`src/rtl/sli_pkg.sv`:
```
`default_nettype none
// ============================================================================
// Module      : sli_pkg
// Description : Shared constants for the structured-light sequencer:
//               FSM state encoding, pattern index ranges and default timing.
// Revision    : 1.0 - initial release
// ============================================================================
package sli_pkg;

  // Sequencer state encoding (visible on state_dbg)
  localparam logic [1:0] ST_IDLE     = 2'd0;
  localparam logic [1:0] ST_WAIT_RDY = 2'd1;
  localparam logic [1:0] ST_ARM      = 2'd2;
  localparam logic [1:0] ST_EXPOSE   = 2'd3;

  // Pattern space: 3 spatial frequencies x 8 phase frames
  localparam int NUM_FRA = 8;
  localparam int NUM_FRQ = 3;

  // Default timing
  localparam int unsigned DEF_EXP_CYCLES     = 32'h0008_0000;
  localparam logic [7:0]  DEF_TIMEOUT_FRAMES = 8'd240;

endpackage : sli_pkg
`default_nettype wire

```
`src/rtl/sli_seq_ctrl_sync_rise.sv`:
```
`default_nettype none
// ============================================================================
// Module      : sync_rise
// Description : Two-flop synchronizer for an asynchronous level, followed by
//               a registered rising-edge detector. rise_o is a one-cycle
//               pulse three clocks after the input goes high.
// Revision    : 1.0 - initial release
// ============================================================================
module sync_rise (
  input  logic clk,
  input  logic rstn,
  input  logic d_i,
  output logic rise_o
);

  // [0],[1] form the synchronizer, [2] is the delayed copy for edge detect
  logic [2:0] sync_q;
  logic       rise_q;

  // Synchronize the input and register a single-cycle pulse on its rise
  always_ff @(posedge clk or negedge rstn) begin
    if (!rstn) begin
      sync_q <= 3'b000;
      rise_q <= 1'b0;
    end else begin
      sync_q <= {sync_q[1:0], d_i};
      rise_q <= sync_q[1] & ~sync_q[2];
    end
  end

  assign rise_o = rise_q;

endmodule : sync_rise
`default_nettype wire

```
`src/rtl/sli_seq_ctrl.sv`:
```
`default_nettype none
// ============================================================================
// Module      : sli_seq_ctrl
// Description : Structured-light pattern sequencer. Steps through 3 spatial
//               frequencies x 8 phase frames, one step per camera-ready
//               handshake aligned to vsync, and fires an exposure trigger of
//               fixed length on the frame after each step.
// Revision    : 1.0 - initial release
// ============================================================================
module sli_seq_ctrl
  import sli_pkg::*;
#(
  parameter int unsigned EXP_CYCLES     = DEF_EXP_CYCLES,
  parameter logic [7:0]  TIMEOUT_FRAMES = DEF_TIMEOUT_FRAMES
) (
  input  logic       clk,
  input  logic       rstn,
  input  logic       mode,
  input  logic       vsync,
  input  logic       rdy,
  output logic [1:0] frq,
  output logic [2:0] fra,
  output logic       hold,
  output logic       trig,
  output logic       f_frm,
  output logic       seq_done,
  output logic       rdy_timeout,
  output logic [1:0] state_dbg
);

  localparam int              EXP_CW   = (EXP_CYCLES > 1) ? $clog2(EXP_CYCLES) : 1;
  localparam logic [EXP_CW-1:0] EXP_LAST = EXP_CW'(EXP_CYCLES - 1);
  localparam logic [2:0]      FRA_LAST = 3'(NUM_FRA - 1);
  localparam logic [1:0]      FRQ_LAST = 2'(NUM_FRQ - 1);

  logic [1:0]        state_q, state_d;
  logic [1:0]        frq_q, frq_d;
  logic [2:0]        fra_q, fra_d;
  logic              hold_q, hold_d;
  logic              trig_q, trig_d;
  logic              seq_done_q, seq_done_d;
  logic              timeout_q, timeout_d;
  logic              adv_pend_q, adv_pend_d;
  logic [7:0]        frame_cnt_q, frame_cnt_d;
  logic [EXP_CW-1:0] exp_cnt_q, exp_cnt_d;
  logic              vsync_q;
  logic              vsync_rise;
  logic              rdy_rise;

  sync_rise u_rdy_sync (
    .clk    (clk),
    .rstn   (rstn),
    .d_i    (rdy),
    .rise_o (rdy_rise)
  );

  // Delay vsync by one clock for rising-edge detection
  always_ff @(posedge clk or negedge rstn) begin
    if (!rstn) vsync_q <= 1'b0;
    else       vsync_q <= vsync;
  end

  assign vsync_rise = vsync & ~vsync_q;

  // Next-state logic; pass-through mode overrides every other event
  always_comb begin
    state_d     = state_q;
    frq_d       = frq_q;
    fra_d       = fra_q;
    hold_d      = hold_q;
    trig_d      = trig_q;
    seq_done_d  = 1'b0;
    timeout_d   = timeout_q;
    adv_pend_d  = adv_pend_q;
    frame_cnt_d = frame_cnt_q;
    exp_cnt_d   = exp_cnt_q;

    if (mode) begin
      state_d     = ST_IDLE;
      frq_d       = 2'd0;
      fra_d       = 3'd0;
      hold_d      = 1'b1;
      trig_d      = 1'b0;
      timeout_d   = 1'b0;
      adv_pend_d  = 1'b0;
      frame_cnt_d = 8'd0;
      exp_cnt_d   = '0;
    end else begin
      case (state_q)
        ST_IDLE: begin
          adv_pend_d  = 1'b0;
          frame_cnt_d = 8'd0;
          state_d     = ST_WAIT_RDY;
        end

        ST_WAIT_RDY: begin
          // A ready seen in the same cycle as vsync counts as pending
          if (vsync_rise && (adv_pend_q || rdy_rise)) begin
            if (fra_q == FRA_LAST) begin
              fra_d      = 3'd0;
              frq_d      = (frq_q == FRQ_LAST) ? 2'd0 : frq_q + 2'd1;
              seq_done_d = (frq_q == FRQ_LAST);
            end else begin
              fra_d = fra_q + 3'd1;
            end
            hold_d      = 1'b0;
            adv_pend_d  = 1'b0;
            frame_cnt_d = 8'd0;
            state_d     = ST_ARM;
          end else begin
            if (rdy_rise) adv_pend_d = 1'b1;
            // Count frames spent waiting for the camera; saturate at 255
            if (vsync_rise && !adv_pend_q) begin
              if (frame_cnt_q != 8'hFF) frame_cnt_d = frame_cnt_q + 8'd1;
              if (frame_cnt_q + 8'd1 >= TIMEOUT_FRAMES) timeout_d = 1'b1;
            end
          end
        end

        ST_ARM: begin
          adv_pend_d = 1'b0;
          if (vsync_rise) begin
            trig_d    = 1'b1;
            hold_d    = 1'b1;
            exp_cnt_d = '0;
            state_d   = ST_EXPOSE;
          end
        end

        ST_EXPOSE: begin
          adv_pend_d = 1'b0;
          if (exp_cnt_q == EXP_LAST) begin
            trig_d      = 1'b0;
            frame_cnt_d = 8'd0;
            state_d     = ST_WAIT_RDY;
          end else begin
            exp_cnt_d = exp_cnt_q + EXP_CW'(1);
          end
        end

        default: state_d = ST_IDLE;
      endcase
    end
  end

  // Sequencer state registers; reset drops trig asynchronously
  always_ff @(posedge clk or negedge rstn) begin
    if (!rstn) begin
      state_q     <= ST_IDLE;
      frq_q       <= 2'd0;
      fra_q       <= 3'd0;
      hold_q      <= 1'b1;
      trig_q      <= 1'b0;
      seq_done_q  <= 1'b0;
      timeout_q   <= 1'b0;
      adv_pend_q  <= 1'b0;
      frame_cnt_q <= 8'd0;
      exp_cnt_q   <= '0;
    end else begin
      state_q     <= state_d;
      frq_q       <= frq_d;
      fra_q       <= fra_d;
      hold_q      <= hold_d;
      trig_q      <= trig_d;
      seq_done_q  <= seq_done_d;
      timeout_q   <= timeout_d;
      adv_pend_q  <= adv_pend_d;
      frame_cnt_q <= frame_cnt_d;
      exp_cnt_q   <= exp_cnt_d;
    end
  end

  assign frq         = frq_q;
  assign fra         = fra_q;
  assign hold        = hold_q;
  assign trig        = trig_q;
  assign seq_done    = seq_done_q;
  assign rdy_timeout = timeout_q;
  assign state_dbg   = state_q;
  assign f_frm       = (frq_q == 2'd0) && (fra_q == 3'd0);

endmodule : sli_seq_ctrl
`default_nettype wire

```
`config.mk`:
```
export PLATFORM = ihp-sg13g2
export DESIGN_NAME = sli_seq_ctrl
export DESIGN_NICKNAME = d
export VERILOG_FILES = /design/src/rtl/sli_pkg.sv /design/src/rtl/sli_seq_ctrl_sync_rise.sv /design/src/rtl/sli_seq_ctrl.sv
export SDC_FILE = /design/constraint.sdc
export NUM_CORES = 1
export LEC_CHECK = 0
export BUFFER_PORTS_ARGS = -buffer_cell sg13g2_buf_2
export CORE_AREA = 20 20 123 126
export DETAILED_ROUTE_END_ITERATION = 6
export DIE_AREA = 0 0 143 146
export PLACE_DENSITY = 0.65
export SYNTH_ARGS = -nofsm -noshare
export SYNTH_HDL_FRONTEND = slang
export SYNTH_HIERARCHICAL = 1
export SYNTH_SLANG_ARGS = --single-unit
```
`constraint.sdc`:
```
create_clock -name clk -period 3.7 [get_ports clk]
set_clock_uncertainty 0.1 [all_clocks]
set_input_delay 0.185 -clock clk [delete_from_list [all_inputs] [get_ports clk]]
set_output_delay 0.185 -clock clk [all_outputs]
set_load 0.02 [all_outputs]
```
Yosys cells after proc, flatten, opt, wreduce, memory -nomap -nowiden. Index checks and enable logic that the tools add are counted.

Magnitude comparators: 1. Eq/ne operators: 15. Reductions and logical operators: 25. Multiplexer cells: 44. Add/sub/neg operators: 4. Bitwise gates (word level): 4.

Operators by type and width (count): $mux 19 (3); $mux 8 (5); $pmux 19 s2 (1); $pmux 8 s3 (1); $add 19x1->19 const B (1); $eq 19x19->1 const B (1); $mux 2 (9); $mux 1 (17); $reduce_and 3->1 (5); $mux 3 (4); $ne 3x3->1 const B (4); $reduce_bool 2->1 (5); $add 8x1->8 const B (1); $ge 8x8->1 const B (1); $ne 4x4->1 const B (2); $ne 8x8->1 const B (1); $pmux 2 s4 (1); $reduce_and 4->1 (2); $eq 2x2->1 const B (3); $pmux 1 s2 (3); $reduce_bool 3->1 (2); $logic_not 2->1 (2); $ne 4x3->1 const B (1); $reduce_bool 4->1 (1); 13 further kinds (17).

Word-level logic and storage cells: 106. Register bits after elaboration: 44.

Depth between registers and ports, before layout. Gate-level depths: netlist of the first run.

Depth after elaboration: 7. Mapped depth: 7.

Hierarchy. The synthesis of the first run kept the hierarchy.

Modules (own cells, without submodules): sli_seq_ctrl (cells each 247, sequential area each 1959.6 um2, area each 3893.4 um2, times used 1); sync_rise (cells each 5, sequential area each 196.0 um2, area each 208.7 um2, times used 1).

Least setup slack after synthesis of the first run. OpenSTA, ideal clock, no wires.

Path type: register -> register. From: register state_q[1], in the netlist state_dbg[1]. To: register exp_cnt_q[3]. Arrival: 1.177 ns. Data required time: 3.472 ns. Path slack: 2.295 ns. Cell stages (with the launch flop): 8. Cell sequence: dfrbpq_1 > nand3b_1 > buf_1 > nor4_2 > a22oi_1 > buf_4 > nand2b_1 > o21ai_1.

Cells in the longest elaborated chain, start to end: 3. Elaborated cells between the ends (all ways): 8. Those cells by class: eq/ne: 4; mux: 2; reduce/logical: 2.

RTL lines: from (decl) (RTL line sli_seq_ctrl.sv:36) `logic [1:0] state_q, state_d;`; from (signal assigned) (RTL line sli_seq_ctrl.sv:160) `state_q <= state_d;`; $eq 2x2->1 (RTL line sli_seq_ctrl.sv:89) `case (state_q)`; $ne 3x3->1 (no line) (tied with other cells); $reduce_and 3->1 (no line) or $mux 19 (tied branches); to (signal assigned) (RTL line sli_seq_ctrl.sv:169) `exp_cnt_q <= exp_cnt_d;`; to (decl) (RTL line sli_seq_ctrl.sv:45) `logic [EXP_CW-1:0] exp_cnt_q, exp_cnt_d;`.

Parallel ways exist; a longest one is shown, timed or not. A chain may end at the register's enable or synchronous reset.

Worst setup path after layout of the first run.
From: register exp_cnt_q[0]. To: register exp_cnt_q[4].

Cells in the longest elaborated chain, start to end: 4. Elaborated cells between the ends (all ways): 7. Those cells by class: add/sub: 1; eq/ne: 2; mux: 3; reduce/logical: 1.

RTL lines: $add 19x1->19 (RTL line sli_seq_ctrl.sv:137) `exp_cnt_d = exp_cnt_q + EXP_CW'(1);`; $mux 19 (RTL line sli_seq_ctrl.sv:132) `if (exp_cnt_q == EXP_LAST) begin`; $pmux 19 s2 (RTL line sli_seq_ctrl.sv:89); $mux 19 (RTL line sli_seq_ctrl.sv:78) `if (mode) begin`.

Parallel ways exist; a longest one is shown, timed or not. The select of a mux whose other input is x is not followed.

==> results of run 1 <==
[path summary, 6_finish.rpt]
path                                 startpoint              endpoint  slack (ps)  cells after the start
max in group asynchronous                  rstn          state_dbg[0]        2930                      3
max reg2reg                        exp_cnt_q[0]          exp_cnt_q[4]        1820                      6
min                                        mode                  hold          50                      2
min reg2reg                u_rdy_sync/sync_q[0]  u_rdy_sync/sync_q[1]         100                      0
max                                exp_cnt_q[0]          exp_cnt_q[4]        1820                      6
min in group asynchronous                  rstn         exp_cnt_q[14]         290                      2
[power by group]
part           switching [mW]  internal (mW)
Combinational          0.0292         0.0149
Sequential             0.0127          0.659
Clock                   0.106         0.0926
Total                   0.148          0.766
[worst max-delay path: stages, from the launching register on]
cell	delay, ps
dfrbpq_1	260
nand4_1	400
nor4_2	330
a22oi_1	290
buf_1	220
o21ai_1	70
a21o_1	120
[what timing repair did]
item                      CTS  global route
setup buffers               0             0
hold endpoints to repair    2             0
hold buffers                2             0
[Yosys cell counts]
library cell,n
nand2_2,2
xnor2_1,1
nor2_1,24
xor2_1,3
and2_1,5
nand3b_1,4
nor4_1,9
nor3_1,8
a21o_1,6
nor3_2,1
nand4_1,9
inv_1,21
or3_1,1
nor4_2,2
a22oi_1,9
nand3_1,9
nor2b_2,1
nand2_1,15
buf_1,7
a21oi_1,21
or2_1,5
nand2b_1,5
nor2b_1,6
o21ai_1,22
mux2_1,2
and4_1,3
dfrbpq_1,44
a221oi_1,3
buf_4,1
and3_1,2
a21oi_2,1
[metal layers]
metal,vias to the layer above,share of wire,global-route usage
Metal5,-,0,0
Metal4,0,0.029,0
Metal3,39,0.44,0.0738
Metal2,856,0.53,0.120
Metal1,995,-,-
[cell families (layout without fill, tap and decap cells)]
logic type,count (synthesis),in the layout,share of synthesized area
compound gates,62,62,0.152
mux,2,2,0.00885
flops,44,44,0.525
xor+xnor,4,4,0.0142
buf+inv,29,65,0.0438
simple gates,111,111,0.256
[area by class of cell]
| class | count | area [sq um] |
|---|---|---|
| fillers | 664 | 6020 |
| flip-flops and latches | 44 | 2160 |
| multi-input cells | 179 | 1770 |
| repair buffers | 31 | 272 |
| clock buffers | 9 | 131 |
| inverters | 21 | 114 |
| clock inverters | 4 | 21.8 |
[flip-flops by register name (all words and copies together) (netlist names), 2 cells and up]
| name | cells |
|---|---|
| exp_cnt_q | 19 |
| state_dbg | 2 |
| fra | 3 |
| frq | 2 |
| frame_cnt_q | 8 |
| u_rdy_sync/sync_q | 3 |
[through the flow]
stage / area [sq um] / total power, mW
detailed placement: 4280 / 0.723
global placement: 4280 / 0.720
floorplan: 4100 / 0.702
CTS: 4460 / 0.923
global route: 4460 / 0.949
finish: 4460 / 0.915
==> run summary, run 1 <==
status = completed
Worst Setup Path Type = register to register
Iter 0 DRT Violations = 132
CTS Buffer Depth = 2
syn_area_per_cell = 16.3 sq um
Metal3 routed WL = 2960 um
worst endpoint data arrival time = 1900 ps
most common cell after layout, fill and taps aside = dfrbpq_1
layout cell share with drive strength beyond 1 = 0.111
Clock Sinks = 44
Worst Setup Start Kind = register
Die X-Extent = 143 um
largest net degree at the start of global routing = 9
most area-hungry cell type in the Yosys netlist = dfrbpq_1
Worst IR Drop VDD = 1690 uV
final core utilization = 0.426
first-pass GRT wire length = 11300 um
Worst-Margin Slew = 420 ps
vias per std cell = 6.56
final hold vios = 0
register area share after synthesis = 0.525
vias after detailed routing = 1890
final setup margin = 1820 ps
Resized cells post-CTS = 0
post-synth net total = 257
tapcell count = 0
Final Slew Violations = 0
synthesized instance count = 252
antenna violations before repair = 0
# diodes = 0
antenna-violating nets left = 0
Final setup viols = 0
most frequent cells in the layout = dfrbpq_1 (44), inv_1 (25), nor2_1 (24), o21ai_1 (22), a21oi_1 (21)
TNS Setup = 0 ps
total track usage = 0.0472
Mapped Area = 0.00410 sq mm
Die H = 146 um
P per Cell Area = 205 mW/mm^2
Max-slew headroom = 0.832
Netlist cell types = 31
DP HPWL = 4950 um
HP Class = input pin to register
CTS HTree Levels = 3
largest cells by area after synthesis = dfrbpq_1 (53%), o21ai_1 (4.9%), a21oi_1 (4.6%)
Row Count = 27
DP Cell Count = 273
CTS buffer count = 9
register clock-pin slew on the reported worst setup and hold paths = 40 ps
GPL Wtd Cong = 0.488
Synth top area share = 0.525
pins over their fanout limit = 0
synthesized flop and latch total = 44
Final Net Count = 291
Total Wirelength = 6790 um
layout overhead on the synthesized area = 8.76%
PortBufs = 16
DR WL Metal4 = 198 um
initial core utilization = 0.391
DR DRC count = 0
Period minus WS final = 1880 ps
non-filler cells, final = 288
Root Buffer = buf_4
CP endpoint kind = register
Crit path required time = 3710 ps
DP Worst Slack = 1830 ps
DR pass1 iterations = 4
upper clock frequency limit = 0.531 GHz
GRT overflow = 0
Metal2 wire length = 3630 um
drt wl/cell = 23.6 um
vias in the first global route = 1936
crit share post-route = 0.509
Core Area = 0.0105 sq mm
Max FO, Critical Path = 8
DIE AREA = 0.0209 sq mm
yosys warns = 4
max-cap viol count = 0
TritonCTS clock tree = done
Clock Latency Late Sink = 230 ps
IO Pins = 17
Pleak = 388 nW
RSZ-0062 raised after global routing = no
hold_ws = 47.9 ps
No activity file was read; power rests on OpenSTA's default activity.
==> inputs of run 2 (changes only) <==
- clock period: 3.7 -> 1.9 ns (I/O delays scaled with it)
==> run 2 against run 1 <==
Effect of this change: sequential cell count stayed put; global-route usage is 0.13 points higher; critical path depth stayed put; first-iteration DRC count is 33% lower; final cell count is 2.4% higher; clock power is 94% higher; combinational power is 96% higher; final area is 1.3% higher; die area stayed put; clock-buffer cell count stayed put; utilization is 0.57 points higher; critical endpoint is now exp_cnt_q[8]; largest cell class unchanged; largest power group unchanged.
==> run summary, run 2 (synthesis results as in run 1) <==
vias after detailed routing = 1872 (was 1890)
design area = 0.00452 sq mm (was 0.00446 sq mm)
RSZ-0062 raised after global routing = no (unchanged)
Max-slew headroom = 0.829 (was 0.832)
Clock Latency Late Sink = 230 ps (about the same)
worst endpoint data arrival time = 1640 ps (was 1900 ps)
Worst Setup Start Kind = register (unchanged)
Metal2 wire length = 3640 um (was 3630 um)
antenna-violating nets left = 0 (unchanged)
Logic pwr share = 0.049 (was 0.048)
Worst Reg-to-Reg Cells = 6 (unchanged)
# diodes = 0 (unchanged)
total track usage = 0.0485 (was 0.0472)
Root Buffer = buf_4 (unchanged)
Metal3 routed WL = 2990 um (was 2960 um)
upper clock frequency limit = 0.614 GHz (was 0.531 GHz)
DR WL Metal4 = 110 um (was 198 um)
DR DRC count = 0 (unchanged)
clock share of power = 0.217 (was 0.218)
Max FO, Critical Path = 8 (unchanged)
Final Slew Violations = 0 (unchanged)
drt wl/cell = 22.9 um (was 23.6 um)
Die H = 146 um (unchanged)
FF-to-FF setup slack = 270 ps (was 1820 ps)
DR pass1 iterations = 4 (unchanged)
worst r2r src = exp_cnt_q[0] (unchanged)
vias per std cell = 6.35 (was 6.56)
final hold vios = 0 (unchanged)
crit share post-route = 0.857 (was 0.509)
CTS HTree Levels = 3 (unchanged)
Total Wirelength = 6750 um (was 6790 um)
Row Count = 27 (unchanged)
Clock Sinks = 44 (unchanged)
Final setup viols = 0 (unchanged)
Seq pwr share = 0.735 (was 0.734)
most frequent cells in the layout = dfrbpq_1 (44), inv_1 (25), nor2_1 (24), o21ai_1 (22), a21oi_1 (21) (unchanged)
max reg flops = 19 (unchanged)
Pleak = 386 nW (was 388 nW)
Crit path required time = 1910 ps (was 3710 ps)
initial core utilization = 0.391 (unchanged)
DP HPWL = 4970 um (was 4950 um)
Setup Fix Bufs, Post-CTS = 0 (unchanged)
Internal Power = 1.49 mW (was 766 uW)
Period minus WS final = 1630 ps (was 1880 ps)
GRT overflow = 0 (unchanged)
largest net degree at the start of global routing = 9 (unchanged)
CTS Buffer Depth = 2 (unchanged)
register clock-pin slew on the reported worst setup and hold paths = 40 ps (about the same)
max-cap viol count = 0 (unchanged)
GPL Wtd Cong = 0.487 (was 0.488)
Iter 0 DRT Violations = 88 (was 132)
HP Class = input pin to asynchronous set/reset pin (was input pin to register)
most common cell after layout, fill and taps aside = dfrbpq_1 (unchanged)
Core Area = 0.0105 sq mm (unchanged)
PortBufs = 16 (unchanged)
layout cell share with drive strength beyond 1 = 0.108 (was 0.111)
TritonCTS clock tree = done (unchanged)
Worst-Margin Slew = 428 ps (was 420 ps)
P per Cell Area = 393 mW/mm^2 (was 205 mW/mm^2)
first-pass GRT wire length = 11500 um (was 11300 um)
layout overhead on the synthesized area = 10.2% (was 8.76%)
net load switching power = 284 uW (was 148 uW)
TNS Setup = 0 ps (unchanged)
Largest Register = exp_cnt_q (unchanged)
status = completed (unchanged)
tapcell count = 0 (unchanged)
Tot Pwr = 1.78 mW (was 915 uW)
IO Pins = 17 (unchanged)
Die X-Extent = 143 um (unchanged)
antenna violations before repair = 0 (unchanged)
DP Area = 0.00432 sq mm (was 0.00428 sq mm)
sw frac = 0.160 (was 0.162)
DIE AREA = 0.0209 sq mm (unchanged)
vias in the first global route = 1949 (was 1936)
hold_ws = 25.5 ps (was 47.9 ps)
Worst IR Drop VDD = 2620 uV (was 1690 uV)
Worst Setup Path Type = register to register (unchanged)
CTS buffer count = 9 (unchanged)
Largest regs = exp_cnt_q: 19 flops, frame_cnt_q: 8 flops (unchanged)
Final Net Count = 298 (was 291)
pins over their fanout limit = 0 (unchanged)
RR Endpoint = exp_cnt_q[8] (was exp_cnt_q[4])
CP endpoint kind = register (unchanged)
==> run 2: cell types whose count changed in the layout (fill, tap and decap cells not counted), sizes merged <==
| cell | previous run | this run |
|---|---|---|
| buf | 38 | 44 |
| dlygate4sd3 | 2 | 3 |
==> run 2: power groups by stage <==
stage | logic [mW] | registers (mW) | clock network [mW]
after global placement | 0.0817 | 1.32 | 0
after floorplan | 0.0479 | 1.32 | 0
after detailed placement | 0.0820 | 1.32 | 0
final | 0.0863 | 1.31 | 0.386
after global routing | 0.0968 | 1.31 | 0.442
after CTS | 0.0868 | 1.31 | 0.401
==> run 2: metal layers <==
| layer | part of all wire | global-route usage |
|---|---|---|
| Metal2 | 0.54 | 0.125 |
| Metal4 | 0.016 | 0 |
| Metal3 | 0.44 | 0.0743 |
| Metal5 | 0 | 0 |
==> run 2: repair_timing <==
action                    CTS  global route
hold endpoints to repair    3             0
resized for setup           0             0
hold buffers                3             0
==> run 2: cell type report <==
type / instances / area, sq um
Inverter: 21 / 114
Timing Repair Buffer: 38 / 332
Multi-Input combinational cell: 179 / 1770
Clock buffer: 9 / 131
Sequential cell: 44 / 2160
Fill cell: 657 / 5960
Clock inverter: 4 / 21.8
==> run 2: worst max-delay path by stage <==
stage	from	endpoint	slack [ps]	depth (start not counted)
after floorplan	state_dbg[1]	exp_cnt_q[3]	490	7
after global placement	exp_cnt_q[12]	frame_cnt_q[1]	240	5
after detailed placement	exp_cnt_q[0]	exp_cnt_q[8]	270	6
after CTS	exp_cnt_q[11]	exp_cnt_q[8]	250	6
after global routing	exp_cnt_q[11]	frame_cnt_q[1]	100	5
final	exp_cnt_q[0]	exp_cnt_q[8]	270	6
==> run 2: worst max-delay path, cell delays in order, from the launching register on <==
cell and delay [ps]:
dfrbpq_1 250, nand4_1 310, nor4_2 300, a22oi_1 200
buf_1 190, o21ai_1 60, a21o_1 110
==> run 2: through the flow <==
| step | cells | utilization | setup slack (ps) |
|---|---|---|---|
| detailed placement | 279 | 0.412 | 268 |
| global placement | 279 | 0.412 | 240 |
| floorplan | 252 | - | 495 |
| CTS | 295 | 0.431 | 254 |
| finish | 295 | 0.431 | 272 |
| global route | 295 | 0.431 | 102 |
==> inputs of run 3 (changes only) <==
- CTS_BUF_LIST: not set -> sg13g2_buf_8
==> run 3 against run 2 <==
Effect of this change: combinational power decreased by 1%; clock-buffer cell count unchanged; clock power increased by 52%; final cell count decreased by 0.34%; non-clock buffer count decreased by 1; sequential cell count unchanged; sequential share of layout area decreased by 0.68 points; via count decreased by 0.16%; first-iteration DRC count increased by 34%; critical path depth increased by 1; wire length increased by 0.22%; largest cell class unchanged.
==> run summary, run 3 (synthesis results as in run 1) <==
largest net degree at the start of global routing = 9 (unchanged)
Pleak = 384 nW (was 386 nW)
P per Cell Area = 433 mW/mm^2 (was 393 mW/mm^2)
pins over their fanout limit = 0 (unchanged)
Metal2 wire length = 3730 um (was 3640 um)
Die X-Extent = 143 um (unchanged)
non-filler cells, final = 294 (was 295)
Worst Setup Path Type = input pin to register (was register to register)
antenna violations before repair = 0 (unchanged)
Clock Latency Late Sink = 170 ps (was 230 ps)
Worst Reg-to-Reg Cells = 6 (unchanged)
final core utilization = 0.438 (was 0.431)
Worst Setup Start Kind = input pin (was register)
DP HPWL = 4970 um (unchanged)
Final Slew Violations = 0 (unchanged)
DP Area = 0.00432 sq mm (unchanged)
Largest Register = exp_cnt_q (unchanged)
DP Cell Count = 279 (unchanged)
Storage cell area = 0.00216 sq mm (unchanged)
Fill cells = 656 (was 657)
DR pass1 iterations = 4 (unchanged)
total track usage = 0.0483 (was 0.0485)
register clock-pin slew on the reported worst setup and hold paths = 30 ps (was 40 ps)
Tot Pwr = 1.99 mW (was 1.78 mW)
CTS buffer count = 9 (unchanged)
antenna-violating nets left = 0 (unchanged)
initial core utilization = 0.391 (unchanged)
CTS Buffer Depth = 2 (unchanged)
max-cap viol count = 0 (unchanged)
Row Count = 27 (unchanged)
Clock Sinks = 44 (unchanged)
CTS HTree Levels = 3 (unchanged)
Worst IR Drop VDD = 3770 uV (was 2620 uV)
vias per std cell = 6.36 (was 6.35)
Worst-Margin Slew = 439 ps (was 428 ps)
DR DRC count = 0 (unchanged)
most common cell after layout, fill and taps aside = dfrbpq_1 (unchanged)
most frequent cells in the layout = dfrbpq_1 (44), inv_1 (25), nor2_1 (24), o21ai_1 (22), a21oi_1 (21) (unchanged)
worst endpoint data arrival time = 1610 ps (was 1640 ps)
CP endpoint kind = register (unchanged)
GPL Wtd Cong = 0.487 (unchanged)
DIE AREA = 0.0209 sq mm (unchanged)
hold_ws = 6.88 ps (was 25.5 ps)
design area = 0.00459 sq mm (was 0.00452 sq mm)
# diodes = 0 (unchanged)
Hold Crit Depth = 2
vias after detailed routing = 1869 (was 1872)
max reg flops = 19 (unchanged)
Largest regs = exp_cnt_q: 19 flops, frame_cnt_q: 8 flops (unchanged)
TNS Setup = 0 ps (unchanged)
crit share post-route = 0.878 (was 0.857)
TritonCTS clock tree = done (unchanged)
Max FO, Critical Path = 6 (was 8)
layout overhead on the synthesized area = 11.8% (was 10.2%)
final setup margin = 233 ps (was 272 ps)
DP Worst Slack = 268 ps (unchanged)
DR WL Metal4 = 57 um (was 110 um)
Final setup viols = 0 (unchanged)
RSZ-0062 raised after global routing = no (unchanged)
vias in the first global route = 1962 (was 1949)
upper clock frequency limit = 0.600 GHz (was 0.614 GHz)
Multi-input gate area = 0.00177 sq mm (unchanged)
Die H = 146 um (unchanged)
status = completed (unchanged)
Final Net Count = 297 (was 298)
Iter 0 DRT Violations = 118 (was 88)
Period minus WS final = 1670 ps (was 1630 ps)
Crit path required time = 1840 ps (was 1910 ps)
Metal3 routed WL = 2970 um (was 2990 um)
Max-slew headroom = 0.825 (was 0.829)
first-pass GRT wire length = 11500 um (about the same)
Total Wirelength = 6760 um (was 6750 um)
IO Pins = 17 (unchanged)
PortBufs = 16 (unchanged)
drt wl/cell = 23.0 um (was 22.9 um)
HP Class = input pin to register (was input pin to asynchronous set/reset pin)
tapcell count = 0 (unchanged)
GRT overflow = 0 (unchanged)
Core Area = 0.0105 sq mm (unchanged)
Root Buffer = buf_8 (was buf_4)
layout cell share with drive strength beyond 1 = 0.109 (was 0.108)
final hold vios = 0 (unchanged)
## run 3: cell count changes in the layout (fill, tap and decap cells not counted), sizes merged
cell / change
dlygate4sd3: -1
## run 3: path summary, 6_finish.rpt
path | from | to | slack (ps)
setup / recovery | vsync | frame_cnt_q[2] | 230
hold / removal | mode | exp_cnt_q[18] | 7
hold reg to reg | u_rdy_sync/sync_q[0] | u_rdy_sync/sync_q[1] | 100
setup reg to reg | exp_cnt_q[0] | exp_cnt_q[8] | 270
min in group asynchronous | rstn | exp_cnt_q[4] | 80
max in group asynchronous | rstn | trig | 1110
## run 3: power breakdown
part / switching [mW] / total (mW) / internal, mW
registers: 0.0236 / 1.31 / 1.29
clock network: 0.234 / 0.588 / 0.354
logic: 0.0553 / 0.0853 / 0.0300
total: 0.313 / 1.99 / 1.67
## run 3: area by class of cell
type,instances,area share
Sequential cell,44,0.470
Multi-Input combinational cell,179,0.385
Timing Repair Buffer,37,0.0688
Clock buffer,9,0.0463
Inverter,21,0.0249
Clock inverter,4,0.00475
## run 3: per-layer routing
metal   up-vias  global-route usage  share of wire
Metal1     1013                   -              -
Metal3       16              0.0780           0.44
Metal5        -                   0              0
Metal2      840               0.119           0.55
Metal4        0                   0         0.0084
## run 3: critical path: stages
cell and delay, ps:
dlygate4sd3_1 340, buf_2 80, nor2b_1 260, nand2b_1 170, nor4_1 400, nand4_1 190, o21ai_1 60
## run 3: repair_timing
| action | 4_1_cts | 5_1_grt |
|---|---|---|
| resized for setup | 0 | 0 |
| hold buffers | 2 | 0 |
| hold endpoints to repair | 2 | 0 |
| setup buffers | 0 | 0 |
